**src/rtl/sc_buttons_debouncer_jug1_pkg.sv**
```systemverilog
// Shared constants for the player-1 button debouncer.
// Button indices select bits of the press-pulse vector. The level encoding is
// active-low, so "released" is 1. The default debounce length is 20 ms at 50 MHz.
package sc_buttons_debouncer_jug1_pkg;

  localparam int NUM_BTN   = 3;
  localparam int BTN_START = 0;
  localparam int BTN_LEFT  = 1;
  localparam int BTN_RIGHT = 2;

  localparam logic BTN_RELEASED = 1'b1;
  localparam logic BTN_PRESSED  = 1'b0;

  localparam int DEBOUNCE_CYCLES_DEF = 1000000;
  localparam int CNT_WIDTH_DEF       = 20;

endpackage

```
**src/rtl/sc_buttons_debouncer_jug1_if.sv**
```systemverilog
// Button bundle between the raw key pads, the debouncer, and the player-1
// state machine.
//   *Raw_InLow      raw asynchronous active-low keys
//   *_OutLow        debounced active-low levels
//   pressPulse_Out  one-cycle press events: bit0 start, bit1 left, bit2 right
// master: the key side, which drives the raw keys and observes the results.
// slave : the debouncer.
interface sc_buttons_debouncer_jug1_if;

  logic       SC_BTNDEB_JUG1_startRaw_InLow;
  logic       SC_BTNDEB_JUG1_leftRaw_InLow;
  logic       SC_BTNDEB_JUG1_rightRaw_InLow;
  logic       SC_BTNDEB_JUG1_start_OutLow;
  logic       SC_BTNDEB_JUG1_left_OutLow;
  logic       SC_BTNDEB_JUG1_right_OutLow;
  logic [2:0] SC_BTNDEB_JUG1_pressPulse_Out;

  modport master (
    output SC_BTNDEB_JUG1_startRaw_InLow, SC_BTNDEB_JUG1_leftRaw_InLow,
           SC_BTNDEB_JUG1_rightRaw_InLow,
    input  SC_BTNDEB_JUG1_start_OutLow, SC_BTNDEB_JUG1_left_OutLow,
           SC_BTNDEB_JUG1_right_OutLow, SC_BTNDEB_JUG1_pressPulse_Out
  );

  modport slave (
    input  SC_BTNDEB_JUG1_startRaw_InLow, SC_BTNDEB_JUG1_leftRaw_InLow,
           SC_BTNDEB_JUG1_rightRaw_InLow,
    output SC_BTNDEB_JUG1_start_OutLow, SC_BTNDEB_JUG1_left_OutLow,
           SC_BTNDEB_JUG1_right_OutLow, SC_BTNDEB_JUG1_pressPulse_Out
  );

endinterface

```
**src/rtl/sc_buttons_debouncer_jug1_debounce_channel.sv**
```systemverilog
// sc_debounce_channel: conditions a single raw key.
// The key passes through a 2-flop synchronizer and then a stability counter.
// The output takes the synchronized value only after that value has differed
// from the output for DEBOUNCE_CYCLES consecutive edges.
//   i_clk, i_rst  clock and async active-high reset
//   i_raw_n       raw key, asynchronous, active-low
//   o_lvl_n       debounced level, active-low
//   o_press       one-cycle pulse on the edge where o_lvl_n falls
module sc_debounce_channel
  import sc_buttons_debouncer_jug1_pkg::*;
#(
  parameter int DEBOUNCE_CYCLES = DEBOUNCE_CYCLES_DEF,
  parameter int CNT_WIDTH       = CNT_WIDTH_DEF
) (
  input  logic i_clk,
  input  logic i_rst,
  input  logic i_raw_n,
  output logic o_lvl_n,
  output logic o_press
);

  localparam logic [CNT_WIDTH-1:0] CNT_LAST = CNT_WIDTH'(DEBOUNCE_CYCLES - 1);

  logic                 r_sync1, r_sync2, r_lvl, r_press;
  logic [CNT_WIDTH-1:0] r_cnt;
  logic                 w_differs, w_done;

  assign w_differs = (r_sync2 != r_lvl);
  assign w_done    = w_differs && (r_cnt == CNT_LAST);

  // Any cycle where the synchronized key matches the output clears the count.
  // A glitch shorter than DEBOUNCE_CYCLES therefore never commits. The count
  // stops at CNT_LAST, so it cannot wrap around.
  always_ff @(posedge i_clk or posedge i_rst) begin
    if (i_rst) begin
      r_sync1 <= BTN_RELEASED;
      r_sync2 <= BTN_RELEASED;
      r_lvl   <= BTN_RELEASED;
      r_cnt   <= '0;
      r_press <= 1'b0;
    end else begin
      r_sync1 <= i_raw_n;
      r_sync2 <= r_sync1;
      r_press <= w_done && (r_sync2 == BTN_PRESSED);
      if (!w_differs || w_done) r_cnt <= '0;
      else                      r_cnt <= r_cnt + CNT_WIDTH'(1);
      if (w_done) r_lvl <= r_sync2;
    end
  end

  assign o_lvl_n = r_lvl;
  assign o_press = r_press;

endmodule

```
**src/rtl/sc_buttons_debouncer_jug1.sv**
```systemverilog
// Player-1 button conditioner: start, left and right keys, with one
// independent debounce channel per key.
//   SC_STATEMACHINE_JUG1_CLOCK_50     50 MHz clock
//   SC_STATEMACHINE_JUG1_RESET_InHigh async active-high reset
//   bif (slave)                       raw keys in; debounced levels and press pulses out
// All outputs are registered. No combinational path runs from a raw key to an output.
module sc_buttons_debouncer_jug1
  import sc_buttons_debouncer_jug1_pkg::*;
#(
  parameter int DEBOUNCE_CYCLES = DEBOUNCE_CYCLES_DEF,
  parameter int CNT_WIDTH       = CNT_WIDTH_DEF
) (
  input  logic                        SC_STATEMACHINE_JUG1_CLOCK_50,
  input  logic                        SC_STATEMACHINE_JUG1_RESET_InHigh,
  sc_buttons_debouncer_jug1_if.slave  bif
);

  logic [NUM_BTN-1:0] w_raw_n, w_lvl_n, w_press;

  assign w_raw_n[BTN_START] = bif.SC_BTNDEB_JUG1_startRaw_InLow;
  assign w_raw_n[BTN_LEFT]  = bif.SC_BTNDEB_JUG1_leftRaw_InLow;
  assign w_raw_n[BTN_RIGHT] = bif.SC_BTNDEB_JUG1_rightRaw_InLow;

  for (genvar g = 0; g < NUM_BTN; g++) begin : g_ch
    sc_debounce_channel #(
      .DEBOUNCE_CYCLES (DEBOUNCE_CYCLES),
      .CNT_WIDTH       (CNT_WIDTH)
    ) u_ch (
      .i_clk   (SC_STATEMACHINE_JUG1_CLOCK_50),
      .i_rst   (SC_STATEMACHINE_JUG1_RESET_InHigh),
      .i_raw_n (w_raw_n[g]),
      .o_lvl_n (w_lvl_n[g]),
      .o_press (w_press[g])
    );
  end

  assign bif.SC_BTNDEB_JUG1_start_OutLow   = w_lvl_n[BTN_START];
  assign bif.SC_BTNDEB_JUG1_left_OutLow    = w_lvl_n[BTN_LEFT];
  assign bif.SC_BTNDEB_JUG1_right_OutLow   = w_lvl_n[BTN_RIGHT];
  assign bif.SC_BTNDEB_JUG1_pressPulse_Out = w_press;

endmodule

```
**src/flat_wrapper.sv**
```systemverilog
// flat-port wrapper written by rule: the top's interface ports become plain ports
module sc_buttons_debouncer_jug1_flat import sc_buttons_debouncer_jug1_pkg::*;
#(
  parameter int DEBOUNCE_CYCLES = DEBOUNCE_CYCLES_DEF,
  parameter int CNT_WIDTH       = CNT_WIDTH_DEF
)
  (SC_STATEMACHINE_JUG1_CLOCK_50, SC_STATEMACHINE_JUG1_RESET_InHigh, bif_SC_BTNDEB_JUG1_startRaw_InLow, bif_SC_BTNDEB_JUG1_leftRaw_InLow, bif_SC_BTNDEB_JUG1_rightRaw_InLow, bif_SC_BTNDEB_JUG1_start_OutLow, bif_SC_BTNDEB_JUG1_left_OutLow, bif_SC_BTNDEB_JUG1_right_OutLow, bif_SC_BTNDEB_JUG1_pressPulse_Out);
  sc_buttons_debouncer_jug1_if bif_i ();
  input  logic SC_STATEMACHINE_JUG1_CLOCK_50;
  input  logic SC_STATEMACHINE_JUG1_RESET_InHigh;
  input wire logic [$bits(bif_i.SC_BTNDEB_JUG1_startRaw_InLow)-1:0] bif_SC_BTNDEB_JUG1_startRaw_InLow;
  input wire logic [$bits(bif_i.SC_BTNDEB_JUG1_leftRaw_InLow)-1:0] bif_SC_BTNDEB_JUG1_leftRaw_InLow;
  input wire logic [$bits(bif_i.SC_BTNDEB_JUG1_rightRaw_InLow)-1:0] bif_SC_BTNDEB_JUG1_rightRaw_InLow;
  output wire logic [$bits(bif_i.SC_BTNDEB_JUG1_start_OutLow)-1:0] bif_SC_BTNDEB_JUG1_start_OutLow;
  output wire logic [$bits(bif_i.SC_BTNDEB_JUG1_left_OutLow)-1:0] bif_SC_BTNDEB_JUG1_left_OutLow;
  output wire logic [$bits(bif_i.SC_BTNDEB_JUG1_right_OutLow)-1:0] bif_SC_BTNDEB_JUG1_right_OutLow;
  output wire logic [$bits(bif_i.SC_BTNDEB_JUG1_pressPulse_Out)-1:0] bif_SC_BTNDEB_JUG1_pressPulse_Out;
  assign bif_i.SC_BTNDEB_JUG1_startRaw_InLow = bif_SC_BTNDEB_JUG1_startRaw_InLow;
  assign bif_i.SC_BTNDEB_JUG1_leftRaw_InLow = bif_SC_BTNDEB_JUG1_leftRaw_InLow;
  assign bif_i.SC_BTNDEB_JUG1_rightRaw_InLow = bif_SC_BTNDEB_JUG1_rightRaw_InLow;
  assign bif_SC_BTNDEB_JUG1_start_OutLow = bif_i.SC_BTNDEB_JUG1_start_OutLow;
  assign bif_SC_BTNDEB_JUG1_left_OutLow = bif_i.SC_BTNDEB_JUG1_left_OutLow;
  assign bif_SC_BTNDEB_JUG1_right_OutLow = bif_i.SC_BTNDEB_JUG1_right_OutLow;
  assign bif_SC_BTNDEB_JUG1_pressPulse_Out = bif_i.SC_BTNDEB_JUG1_pressPulse_Out;
  sc_buttons_debouncer_jug1 #(.DEBOUNCE_CYCLES(DEBOUNCE_CYCLES), .CNT_WIDTH(CNT_WIDTH)) u_core (.SC_STATEMACHINE_JUG1_CLOCK_50(SC_STATEMACHINE_JUG1_CLOCK_50), .SC_STATEMACHINE_JUG1_RESET_InHigh(SC_STATEMACHINE_JUG1_RESET_InHigh), .bif(bif_i));
endmodule
```
**config.mk**
```make
export PLATFORM = asap7
export DESIGN_NAME = sc_buttons_debouncer_jug1_flat
export DESIGN_NICKNAME = d
export VERILOG_FILES = /design/src/rtl/sc_buttons_debouncer_jug1_pkg.sv /design/src/rtl/sc_buttons_debouncer_jug1_if.sv /design/src/rtl/sc_buttons_debouncer_jug1_debounce_channel.sv /design/src/rtl/sc_buttons_debouncer_jug1.sv /design/src/flat_wrapper.sv
export SDC_FILE = /design/constraint.sdc
export NUM_CORES = 1
export LEC_CHECK = 0
export ABC_AREA = 1
export BUFFER_PORTS_ARGS = -buffer_cell BUFx4_ASAP7_75t_R
export CORE_MARGIN = 0.75
export CORE_UTILIZATION = 25
export CORNER = WC
export DETAILED_ROUTE_END_ITERATION = 8
export GPL_TIMING_DRIVEN = 0
export PLACE_DENSITY = 0.39
export SETUP_SLACK_MARGIN = 2.0
export SYNTH_ARGS = -nofsm -noshare
export SYNTH_HDL_FRONTEND = slang
export SYNTH_SLANG_ARGS = --single-unit
```
**constraint.sdc**
```tcl
# times in ps, capacitances in fF
create_clock -name SC_STATEMACHINE_JUG1_CLOCK_50 -period 540 [get_ports SC_STATEMACHINE_JUG1_CLOCK_50]
set_clock_uncertainty 10 [all_clocks]
set_input_delay 27 -clock SC_STATEMACHINE_JUG1_CLOCK_50 [delete_from_list [all_inputs] [get_ports SC_STATEMACHINE_JUG1_CLOCK_50]]
set_output_delay 27 -clock SC_STATEMACHINE_JUG1_CLOCK_50 [all_outputs]
set_load 0.5 [all_outputs]
```
==> results of run 1 <==
power groups by stage:
stage / Combinational (mW) / Sequential [mW] / Clock, mW
final: 0.0188 / 0.0748 / 0.0848
after detailed placement: 0.0179 / 0.0771 / 0
after CTS: 0.0190 / 0.0748 / 0.0881
after global routing: 0.0202 / 0.0749 / 0.0919
after floorplan: 0.0143 / 0.0770 / 0
after global placement: 0.0166 / 0.0771 / 0
metal layers:
layer  vias to the layer above  GRT usage, %  routed length [um]
M1                        1589             -                   -
M2                        2305         11.08                 520
M3                          60         8.982                 561
M4                          17         1.001                  32
M5                           0         1.480                  21
M6                           0             0                   0
M7                           -             0                   0
worst reg2reg max path, stage by stage, from the launching register on:
cell and delay [ps]:
DFFASRHQNx1 129, AND2x2 55, NAND3x1 31, INVx1 22, NAND2x1 29, OAI21x1 23, BUFx6f 40, BUFx12f 39
AOI21x1 25
layout make-up:
class                           instances  area (um^2)  area share (%)
Tie cell                               72        3.149           4.046
Tap cell                              120        3.499           4.495
Clock buffer                           11        1.298           1.667
Buffer                                 12        1.560           2.004
Multi-Input combinational cell        325        35.62           45.76
Sequential cell                        72        27.29           35.06
Timing Repair Buffer                   24        2.479           3.184
Clock inverter                          4       0.3353          0.4308
Inverter                               58        2.610           3.353
logic make-up (layout without fill, tap and decap cells):
logic type / Yosys count / after routing / synth area share, %
and+or+nand+nor: 238 / 238 / 36.19
DFF: 72 / 72 / 40.69
buffers and inverters: 70 / 109 / 6.151
AOI/OAI and AO/OA: 52 / 52 / 8.542
xor gates and xnor gates: 35 / 35 / 8.368
other: 1 / 72 / 0.06520
worst paths after layout:
| path | slack [ps] | to | from | depth (start not counted) |
|---|---|---|---|---|
| max | 109 | u_core.g_ch[2].u_ch.r_cnt[14] | u_core.g_ch[2].u_ch.r_cnt[13] | 8 |
| max reg2reg | 109 | u_core.g_ch[2].u_ch.r_cnt[14] | u_core.g_ch[2].u_ch.r_cnt[13] | 8 |
| min reg2reg | 58 | u_core.g_ch[2].u_ch.r_sync2 | u_core.g_ch[2].u_ch.r_sync1 | 1 |
| max in group asynchronous | 372 | u_core.g_ch[0].u_ch.r_sync2 | SC_STATEMACHINE_JUG1_RESET_InHigh | 5 |
| min in group asynchronous | 10 | u_core.g_ch[2].u_ch.r_cnt[3] | SC_STATEMACHINE_JUG1_RESET_InHigh | 4 |
| min | 10 | u_core.g_ch[1].u_ch.r_sync1 | bif_SC_BTNDEB_JUG1_leftRaw_InLow | 4 |
timing repair:
item                                   in CTS  in global routing
resized for setup                           0                  0
hold buffers                               11                  1
endpoints found under the hold margin      33                  1
flip-flops by register name (all words and copies together), names as in the netlist:
| signal | flops |
|---|---|
| u_core.g_ch.u_ch.o_lvl_n | 3 |
| u_core.g_ch.u_ch.o_press | 3 |
| u_core.g_ch.u_ch.r_cnt | 60 |
| u_core.g_ch.u_ch.r_sync1 | 3 |
| u_core.g_ch.u_ch.r_sync2 | 3 |
Yosys cell counts:
cell type	instances	area [um^2]
BUFx6f	3	0.4374
AND2x2	21	1.837
INVx1	57	2.493
NAND2x1	47	4.112
INVx3	1	0.07290
BUFx12f	2	0.5249
BUFx2	3	0.2187
NOR2x2	3	0.4374
AO31x2	1	0.2333
AO21x1	15	1.312
XNOR2x2	12	1.925
NOR3x1	12	1.925
TIEHIx1	1	0.04374
AND3x1	14	1.225
BUFx5	1	0.1166
OR2x2	1	0.08748
NOR2x1	105	9.185
DFFASRHQNx1	72	27.29
AND4x1	2	0.2041
OA21x2	1	0.1021
XOR2x2	23	3.689
NAND2x2	2	0.2916
NAND3x1	31	4.972
OAI21x1	14	1.633
BUFx3	3	0.2624
AOI21x1	21	2.449
stage by stage:
stage | power (mW) | util (%) | std cells | hold slack (ps) | area (um^2)
global route | 0.1870 | 29.37 | 698 | 1.212 | 77.84
CTS | 0.1819 | 29.34 | 697 | 1.546 | 77.77
floorplan | 0.09123 | - | 539 | -1.857 | 70.19
detailed placement | 0.09502 | 28.42 | 671 | 35.64 | 75.33
global placement | 0.09376 | 28.18 | 669 | 35.61 | 74.71
finish | 0.1784 | 29.37 | 698 | 10.16 | 77.84
==> flow_summary.yaml, run 1 <==
clock_tree:
  clock_latency_ps: 96
  numClockSinks: 72
  postCtsSetupBuffers: 0
  cts_tree: "done"
  clk_transition_reported_paths_ps: 39
  clockBufferDepth: 2
  cts-root-buf: "BUFx4"
  cts_buffers: 9
  htree_levels: 3
global_routing:
  grt_pass1_wl_mm: 1.887
  grt_max_degree: 33
  grt_pass1_vias: 3746
  grt_overflow: 0
  grt_use_total_pct: 4.607
floorplan:
  core_area_um2: 265.1
  die_x_um: 17.88
  dieArea_um2: 319.7
  io_pins: 11
  rows: 60
  fp.dieH_um: 17.88
  start_util_pct: 25.31
synth:
  seq_area_frac_synth_pct: 40.69
  yosys_warnings: 1
  yosysUniqueCellTypes: 26
  syn_area_um2: 67.08
  synthCells: 468
  synth.avg_cell_area_um2: 0.1433
  ys_ff_latch: 72
drt:
  antenna_left: 0
  vias: 3971
  drcViolationCount: 0
  vias_per_cell: 5.689
  drtIter0Drc: 45
  first_pass_iters: 2
  routed_wl_mm: 1.136
  routedWlPerCell_um: 1.628
power:
  max-vdd-ir-drop_v: 0.0007845
  clkPwrFrac_pct: 47.5
  pwr-share-seq_pct: 41.9
  switching_share_pct: 34.01
  power_frac_comb_pct: 10.5
  power_leakage_nw: 724.0
  switchingPower_uw: 60.67
  p_per_area_nw_per_um2: 2292
  intPower_uw: 117.0
timing:
  rsz0062_at_grt: "no"
  drv_slew: 0
  finalCritPeriodShare_pct: 79.90
  fin_tns_setup_ps: 0
  fmax_mhz: 2318
  setup_viol: 0
  fin_crit_ps: 431.5
  hold_viol: 0
  tightest_slew_ps: 136.4
  relSlewSlack_pct: 57.38
  fin_ws_ps: 108.5
final_layout:
  nFillCells: 1257
  final_common_cell: "NOR2x1"
  area_growth_pct: 16.04
  nets: 579
  diodes: 0
  drive_above_1_share_pct: 20.24
  final_cell_mix: "NOR2x1 (105), DFFASRHQNx1 (72), TIEHIx1 (72), INVx1 (56), NAND2x1 (47)"
worst_setup_path:
  crit_family: "flip-flops"
  worstPathRequired_ps: 594
  end_kind: "flop"
  worstSetupPathType: "reg2reg"
  path_buf_inv: 3
  crit_fanout: 10
  worstPathCellList: "AND2x2 > NAND3x1 > INVx1 > NAND2x1 > OAI21x1 > BUFx6f > BUFx12f > AOI21x1"
  crit_path_top_delay_cell: "DFFASRHQNx1"
  start_kind: "flop"
  critPathMaxStageDelay_ps: 129
  worstPathArrival_ps: 486
placement:
  dpl.hpwl_um: 832.9
  numPortBuffers: 10
  place_ws_ps: 110.2
  gp_congestion: 0.5159
hold_path:
  hp-class: "in2reg"
run:
  drv_cap: 0
status:
  status: "completed"
(Power assumes the default switching activity.)
==> inputs of run 2 (changes only) <==
- ABC_AREA: 1 -> 0
- PLACE_DENSITY: 0.39 -> 0.4
- clock period: 540 -> 390 ps (I/O delays scaled with it)
==> run 2 against run 1 <==
  * The flow now finishes with violations (setup timing)
  * Setup slack got worse by 160 ps
  * Critical path depth fell by 2
  * Sequential cell count did not move
  * Register-to-register slack worse by 160 ps
  * First-iteration DRC count up 100%
  * Core utilization grew 5.1 points
  * Die area is 17% lower
  * Synthesized cell count shrank 22%
  * Total power is 38% higher
==> flow_summary.yaml, run 2 <==
final_layout:
  regMostFlops: "u_core.g_ch.u_ch.r_cnt"
  final_cells: 668
  nFillCells: 1062
  area_growth_pct: 35.37
  diodes: 0
  final_cell_mix: "BUFx2 (75), DFFASRHQNx1 (72), TIEHIx1 (72), INVx1 (34), AND3x1 (30)"
  largest_reg_flops: 60
  nets: 560
  final_common_cell: "BUFx2"
  drive_above_1_share_pct: 39.11
  design_area_um2: 74.45
synth:
  yosysUniqueCellTypes: 31
  synthCells: 364
  netlist_top_cells_area: "DFFASRHQNx1 (50%), OAI21x1 (5.1%), AND3x1 (4.8%)"
  yosys.area.top_type: "DFFASRHQNx1"
  syn_area_um2: 55.00
  synth.avg_cell_area_um2: 0.1511
  yosys_warnings: 1
  seq_area_frac_synth_pct: 49.63
  yosys.area.top_type_share_pct: 49.63
  post-synth-top-count-cell: "DFFASRHQNx1"
  synth-main-ff-cell: "DFFASRHQNx1"
  ys_ff_latch: 72
  async_reset_ff_share_pct: 100.0
  synth_common_cells: "DFFASRHQNx1 (72), INVx1 (35), AND3x1 (30)"
drt:
  drcViolationCount: 0
  dr_wl_m4_um: 42
  dr_wl_m3_um: 608
  routed_wl_mm: 1.167
  wl_m2_um: 497
  antenna_left: 0
  vias: 4016
  first_pass_iters: 2
  routedWlPerCell_um: 1.747
  drtIter0Drc: 90
  vias_per_cell: 6.012
timing:
  hold_slack_ps: 8.203
  finalCritPeriodShare_pct: 113.8
  fmax_mhz: 2253
  relSlewSlack_pct: 59.55
  fin_ws_ps: -53.90
  setup_viol: 56
  drv_slew: 0
  tightest_slew_ps: 129.4
  fin_crit_ps: 443.9
  rsz0062_at_grt: "yes"
  hold_viol: 0
status:
  status: "complete, but fails checks"
  violations: "setup timing"
clock_tree:
  cts_buffers: 9
  htree_levels: 3
  clock_latency_ps: 94
  cts-root-buf: "BUFx4"
  clockBufferDepth: 2
  numClockSinks: 72
  clk_transition_reported_paths_ps: 40
  cts_tree: "done"
floorplan:
  dieArea_um2: 266.7
  rows: 54
  core_area_um2: 215.7
  fp.dieH_um: 16.33
  io_pins: 11
  start_util_pct: 25.49
  die_x_um: 16.33
global_routing:
  grt_overflow: 0
  grt.m4_usage_pct: 1.473
  use_m2_pct: 12.85
  busiest_layer: "M2"
  grt_max_degree: 36
  grt_use_total_pct: 5.655
  grt_pass1_vias: 3796
  grt_pass1_wl_mm: 1.908
  grtUsagem3_pct: 11.66
worst_setup_path:
  worstPathRequired_ps: 448
  crit_path_top_delay_cell: "DFFASRHQNx1"
  crit_family: "simple AND/OR/NAND/NOR gates"
  crit_fanout: 6
  worstPathArrival_ps: 502
  worstSetupPathType: "reg2reg"
  path_buf_inv: 2
  critPathMaxStageDelay_ps: 101
  cpMostUsedCell: "BUFx3"
  worstPathCellList: "BUFx3 > OR4x1 > OR4x2 > BUFx3 > XOR2x2 > AND3x1"
  start_kind: "flop"
  end_kind: "flop"
placement:
  place_ws_ps: -90.33
  placed_area_um2: 63.53
  gp_congestion: 0.5383
  numPortBuffers: 10
  dpl.hpwl_um: 711.3
  dp.cells: 555
power:
  intPower_uw: 156.5
  max-vdd-ir-drop_v: 0.001138
  pwr-share-seq_pct: 41.7
  power_leakage_nw: 870.6
  p_total_uw: 245.8
  clkPwrFrac_pct: 45.8
  p_per_area_nw_per_um2: 3302
  switchingPower_uw: 88.43
  power_frac_comb_pct: 12.5
  switching_share_pct: 35.98
hold_path:
  hp-class: "in2async"
run:
  drv_cap: 0
-- run 2: cell count changes in the layout (fill, tap and decap cells not counted), moves of 20 or more --
cell,previous run,this run
NOR2x1,105,5
BUFx2,15,75
NAND3x1,31,0
OR3x1,0,26
INVx1,56,34
BUFx6f,3,23
NAND2x1,47,27
-- run 2: layout make-up --
type | instances | area [um^2] | area share, %
Buffer | 15 | 1.983 | 2.664
Clock buffer | 9 | 0.9185 | 1.234
Clock inverter | 7 | 0.6853 | 0.9205
Inverter | 35 | 1.575 | 2.115
Multi-Input combinational cell | 229 | 24.35 | 32.71
Sequential cell | 72 | 27.29 | 36.66
Tap cell | 108 | 3.149 | 4.230
Tie cell | 72 | 3.149 | 4.230
Timing Repair Buffer | 121 | 11.34 | 15.24
-- run 2: kinds of logic (layout without fill, tap and decap cells) --
group | count (synthesis) | in the layout | share of synthesized area (%)
AO/OA/AOI/OAI | 44 | 44 | 10.05
buffers and inverters | 62 | 187 | 6.919
flip-flops | 72 | 72 | 49.63
XOR/XNOR | 13 | 13 | 3.791
other | 1 | 72 | 0.07953
AND/OR/NAND/NOR | 172 | 172 | 29.53
-- run 2: path summary, 6_finish.rpt --
kind,startpoint,endpoint,slack [ps],cells after the start
min in group SC_STATEMACHINE_JUG1_CLOCK_50,bif_SC_BTNDEB_JUG1_leftRaw_InLow,u_core.g_ch[1].u_ch.r_sync1,26,5
max in group asynchronous,SC_STATEMACHINE_JUG1_RESET_InHigh,u_core.g_ch[1].u_ch.o_lvl_n,249,5
worst max-delay path,u_core.g_ch[2].u_ch.r_cnt[3],u_core.g_ch[2].u_ch.r_cnt[12],-54,6
worst min register to register,u_core.g_ch[0].u_ch.r_sync1,u_core.g_ch[0].u_ch.r_sync2,57,1
worst min-delay path,SC_STATEMACHINE_JUG1_RESET_InHigh,u_core.g_ch[0].u_ch.o_lvl_n,8,5
worst max register to register,u_core.g_ch[2].u_ch.r_cnt[3],u_core.g_ch[2].u_ch.r_cnt[12],-54,6
-- run 2: metal layers --
layer | part of all wire (%) | vias to the layer above
M1 | - | 1574
M2 | 43 | 2332
M3 | 52 | 89
M4 | 3.6 | 21
M5 | 1.5 | 0
M6 | 0 | 0
M7 | 0 | -
-- run 2: power groups by stage --
stage | logic [mW] | clock network (mW) | registers, mW
5_1_grt | 0.0328 | 0.122 | 0.103
3_5_place_dp | 0.0189 | 0 | 0.107
3_3_place_gp | 0.0173 | 0 | 0.107
6_report | 0.0306 | 0.113 | 0.103
4_1_cts | 0.0302 | 0.116 | 0.102
2_1_floorplan | 0.0145 | 0 | 0.107
-- run 2: repair_timing --
item | CTS | global route
pin swaps | 51 | 33
resized for setup | 36 | 20
hold buffers | 15 | 0
setup endpoints to repair | 58 | 59
endpoints found under the hold margin | 52 | 0
setup buffers | 74 | 16
gates cloned | 3 | 1
-- run 2: per-stage QoR --
stage / util, % / TNS, ps
after floorplan: - / -1144
after global placement: 29.16 / -2552
after detailed placement: 29.45 / -2601
after CTS: 33.60 / -1788
after global routing: 34.51 / -2195
final: 34.51 / -1615
-- run 2: tightest hold or removal path, cell delays in order --
cell and delay, ps:
BUFx2 24, BUFx4 37, BUFx2 32, INVx4 15, BUFx12f 30
==> inputs of run 3 (changes only) <==
--- a/config.mk
+++ b/config.mk
@@ -9,10 +9,9 @@
 export BUFFER_PORTS_ARGS = -buffer_cell BUFx4_ASAP7_75t_R
 export CORE_MARGIN = 0.75
-export CORE_UTILIZATION = 25
+export CORE_UTILIZATION = 56
 export CORNER = WC
 export DETAILED_ROUTE_END_ITERATION = 8
 export GPL_TIMING_DRIVEN = 0
-export PLACE_DENSITY = 0.4
-export SETUP_SLACK_MARGIN = 2.0
+export PLACE_DENSITY = 0.76
 export SYNTH_ARGS = -nofsm -noshare
 export SYNTH_HDL_FRONTEND = slang
==> constraint.sdc (replaced) <==
# times in ps, capacitances in fF
create_clock -name SC_STATEMACHINE_JUG1_CLOCK_50 -period 390 [get_ports SC_STATEMACHINE_JUG1_CLOCK_50]
set_clock_uncertainty 10 [all_clocks]
set_input_delay 78 -clock SC_STATEMACHINE_JUG1_CLOCK_50 [delete_from_list [all_inputs] [get_ports SC_STATEMACHINE_JUG1_CLOCK_50]]
set_output_delay 78 -clock SC_STATEMACHINE_JUG1_CLOCK_50 [all_outputs]
set_load 0.5 [all_outputs]
==> run 3 against run 2 <==
  * The run still ends with setup timing unresolved
  * Clock power is 11% lower
  * Total power down 6.3%
  * Count of clock-buffer cells in the layout is 3 higher
  * Combinational power fell by 12%
  * Register-to-register slack worse by 3 ps
  * Via count down 2.1%
  * Highest routed layer unchanged
==> flow_summary.yaml, run 3 (same netlist as run 2, synthesis figures left out) <==
run:
  drv_cap: 0
global_routing:
  grt_overflow: 0
  grt_use_total_pct: 9.692
  grt_max_degree: 31
  grt_pass1_vias: 3657
  grt_pass1_wl_mm: 1.671
final_layout:
  final_cell_mix: "DFFASRHQNx1 (72), TIEHIx1 (72), BUFx2 (71), INVx1 (34), AND3x1 (30)"
  design_area_um2: 70.45
  final_util_pct: 73.35
  diodes: 0
  area_growth_pct: 28.10
  drive_above_1_share_pct: 35.09
  final_cells: 602
  regMostFlops: "u_core.g_ch.u_ch.r_cnt"
  nFillCells: 454
  nets: 530
  largest_reg_flops: 60
  register_area_um2: 27.29
  multiInputGateArea_um2: 24.22
floorplan:
  fp.dieH_um: 11.41
  core_area_um2: 96.05
  rows: 36
  die_x_um: 11.41
  start_util_pct: 57.26
  dieArea_um2: 130.2
  io_pins: 11
worst_setup_path:
  crit_fanout: 5
  ff2ff_setup_slack_ps: -56
  path_buf_inv: 3
  critPathMaxStageDelay_ps: 114
  r2r-start: "u_core.g_ch[2].u_ch.r_cnt[2]"
  crit_path_top_delay_cell: "DFFASRHQNx1"
  worstPathArrival_ps: 507
  worstPathRequired_ps: 450
  cp.depth: 7
  start_kind: "flop"
  r2r_end: "u_core.g_ch[2].u_ch.o_lvl_n"
  end_kind: "flop"
  worstSetupPathType: "reg2reg"
  crit_family: "simple AND/OR/NAND/NOR gates"
  worstPathCellList: "BUFx3 > OR5x1 > OR2x2 > OR4x1 > BUFx6f > BUFx12f > AOI21x1"
  reg2reg_depth: 7
timing:
  finalCritPeriodShare_pct: 114.5
  relSlewSlack_pct: 68.27
  hold_viol: 0
  fin_ws_ps: -56.49
  drv_slew: 0
  fmax_mhz: 2240
  hold_slack_ps: 14.14
  setup_viol: 56
  fin_crit_ps: 446.5
  rsz0062_at_grt: "yes"
  fin_tns_setup_ps: -1586
  tightest_slew_ps: 101.5
status:
  status: "complete, but fails checks"
  violations: "setup timing"
hold_path:
  hp-class: "in2async"
power:
  p_per_area_nw_per_um2: 3270
  power_leakage_nw: 806.5
  p_total_uw: 230.4
  max-vdd-ir-drop_v: 0.001334
clock_tree:
  numClockSinks: 72
  cts-root-buf: "BUFx2"
  cts_tree: "done"
  cts_buffers: 9
  htree_levels: 3
  clockBufferDepth: 2
  clock_latency_ps: 99
  clk_transition_reported_paths_ps: 59
placement:
  placed_area_um2: 62.52
  dp.cells: 519
  gp_congestion: 0.5113
  dpl.hpwl_um: 632.5
  place_ws_ps: -81.40
  numPortBuffers: 10
drt:
  routed_wl_mm: 1.021
  drcViolationCount: 0
  routedWlPerCell_um: 1.696
  antenna_left: 0
  vias: 3933
  first_pass_iters: 3
  vias_per_cell: 6.533
  drtIter0Drc: 68
## run 3: changes by cell type in the layout (fill, tap and decap cells not counted), sizes merged
cell | previous run | this run
BUF | 145 | 118
INV | 42 | 39
## run 3: final cells by class
| type | count | share of cell area [%] |
|---|---|---|
| Tie cell | 72 | 4.470 |
| Buffer | 15 | 2.732 |
| Inverter | 35 | 2.214 |
| Clock inverter | 4 | 0.4553 |
| Tap cell | 72 | 2.980 |
| Timing Repair Buffer | 91 | 12.46 |
| Multi-Input combinational cell | 229 | 34.38 |
| Clock buffer | 12 | 1.573 |
| Sequential cell | 72 | 38.74 |
## run 3: per-layer routing
metal  track usage [%]  wire length [um]  up-vias
M1                   -                 -     1514
M6                   0                 0        0
M3               21.24               558      196
M4               2.135                80       21
M5               2.339                14        0
M2               21.35               367     2202
M7                   0                 0        -
## run 3: worst max path at each step
stage / start / to / slack, ps
2_1_floorplan: u_core.g_ch[1].u_ch.r_cnt[0] / u_core.g_ch[1].u_ch.r_cnt[18] / -53
3_3_place_gp: u_core.g_ch[2].u_ch.r_cnt[0] / u_core.g_ch[2].u_ch.r_cnt[16] / -78
3_5_place_dp: u_core.g_ch[2].u_ch.r_cnt[0] / u_core.g_ch[2].u_ch.r_cnt[16] / -81
4_1_cts: u_core.g_ch[0].u_ch.r_cnt[3] / u_core.g_ch[0].u_ch.r_cnt[19] / -49
5_1_grt: u_core.g_ch[2].u_ch.r_cnt[2] / u_core.g_ch[2].u_ch.o_lvl_n / -61
6_report: u_core.g_ch[2].u_ch.r_cnt[2] / u_core.g_ch[2].u_ch.o_lvl_n / -56
## run 3: repair_timing
item                                   in CTS  in global routing
resized for setup                          28                 11
gates cloned                                7                  1
setup endpoints to repair                  58                 61
setup buffers                              44                 20
endpoints found under the hold margin      19                  0
pin swaps                                  35                 21
hold buffers                                7                  0
## run 3: tightest hold or removal path, stage by stage
cell and delay, ps:
BUFx2 23, BUFx4 38, INVx3 40
## run 3: power by group
group / total, mW / switching [mW] / leakage, nW / internal [mW]
sequential: 0.103 / 0.00193 / 136 / 0.101
clock: 0.101 / 0.0614 / 21.9 / 0.0393
combinational: 0.0270 / 0.0142 / 649 / 0.0121
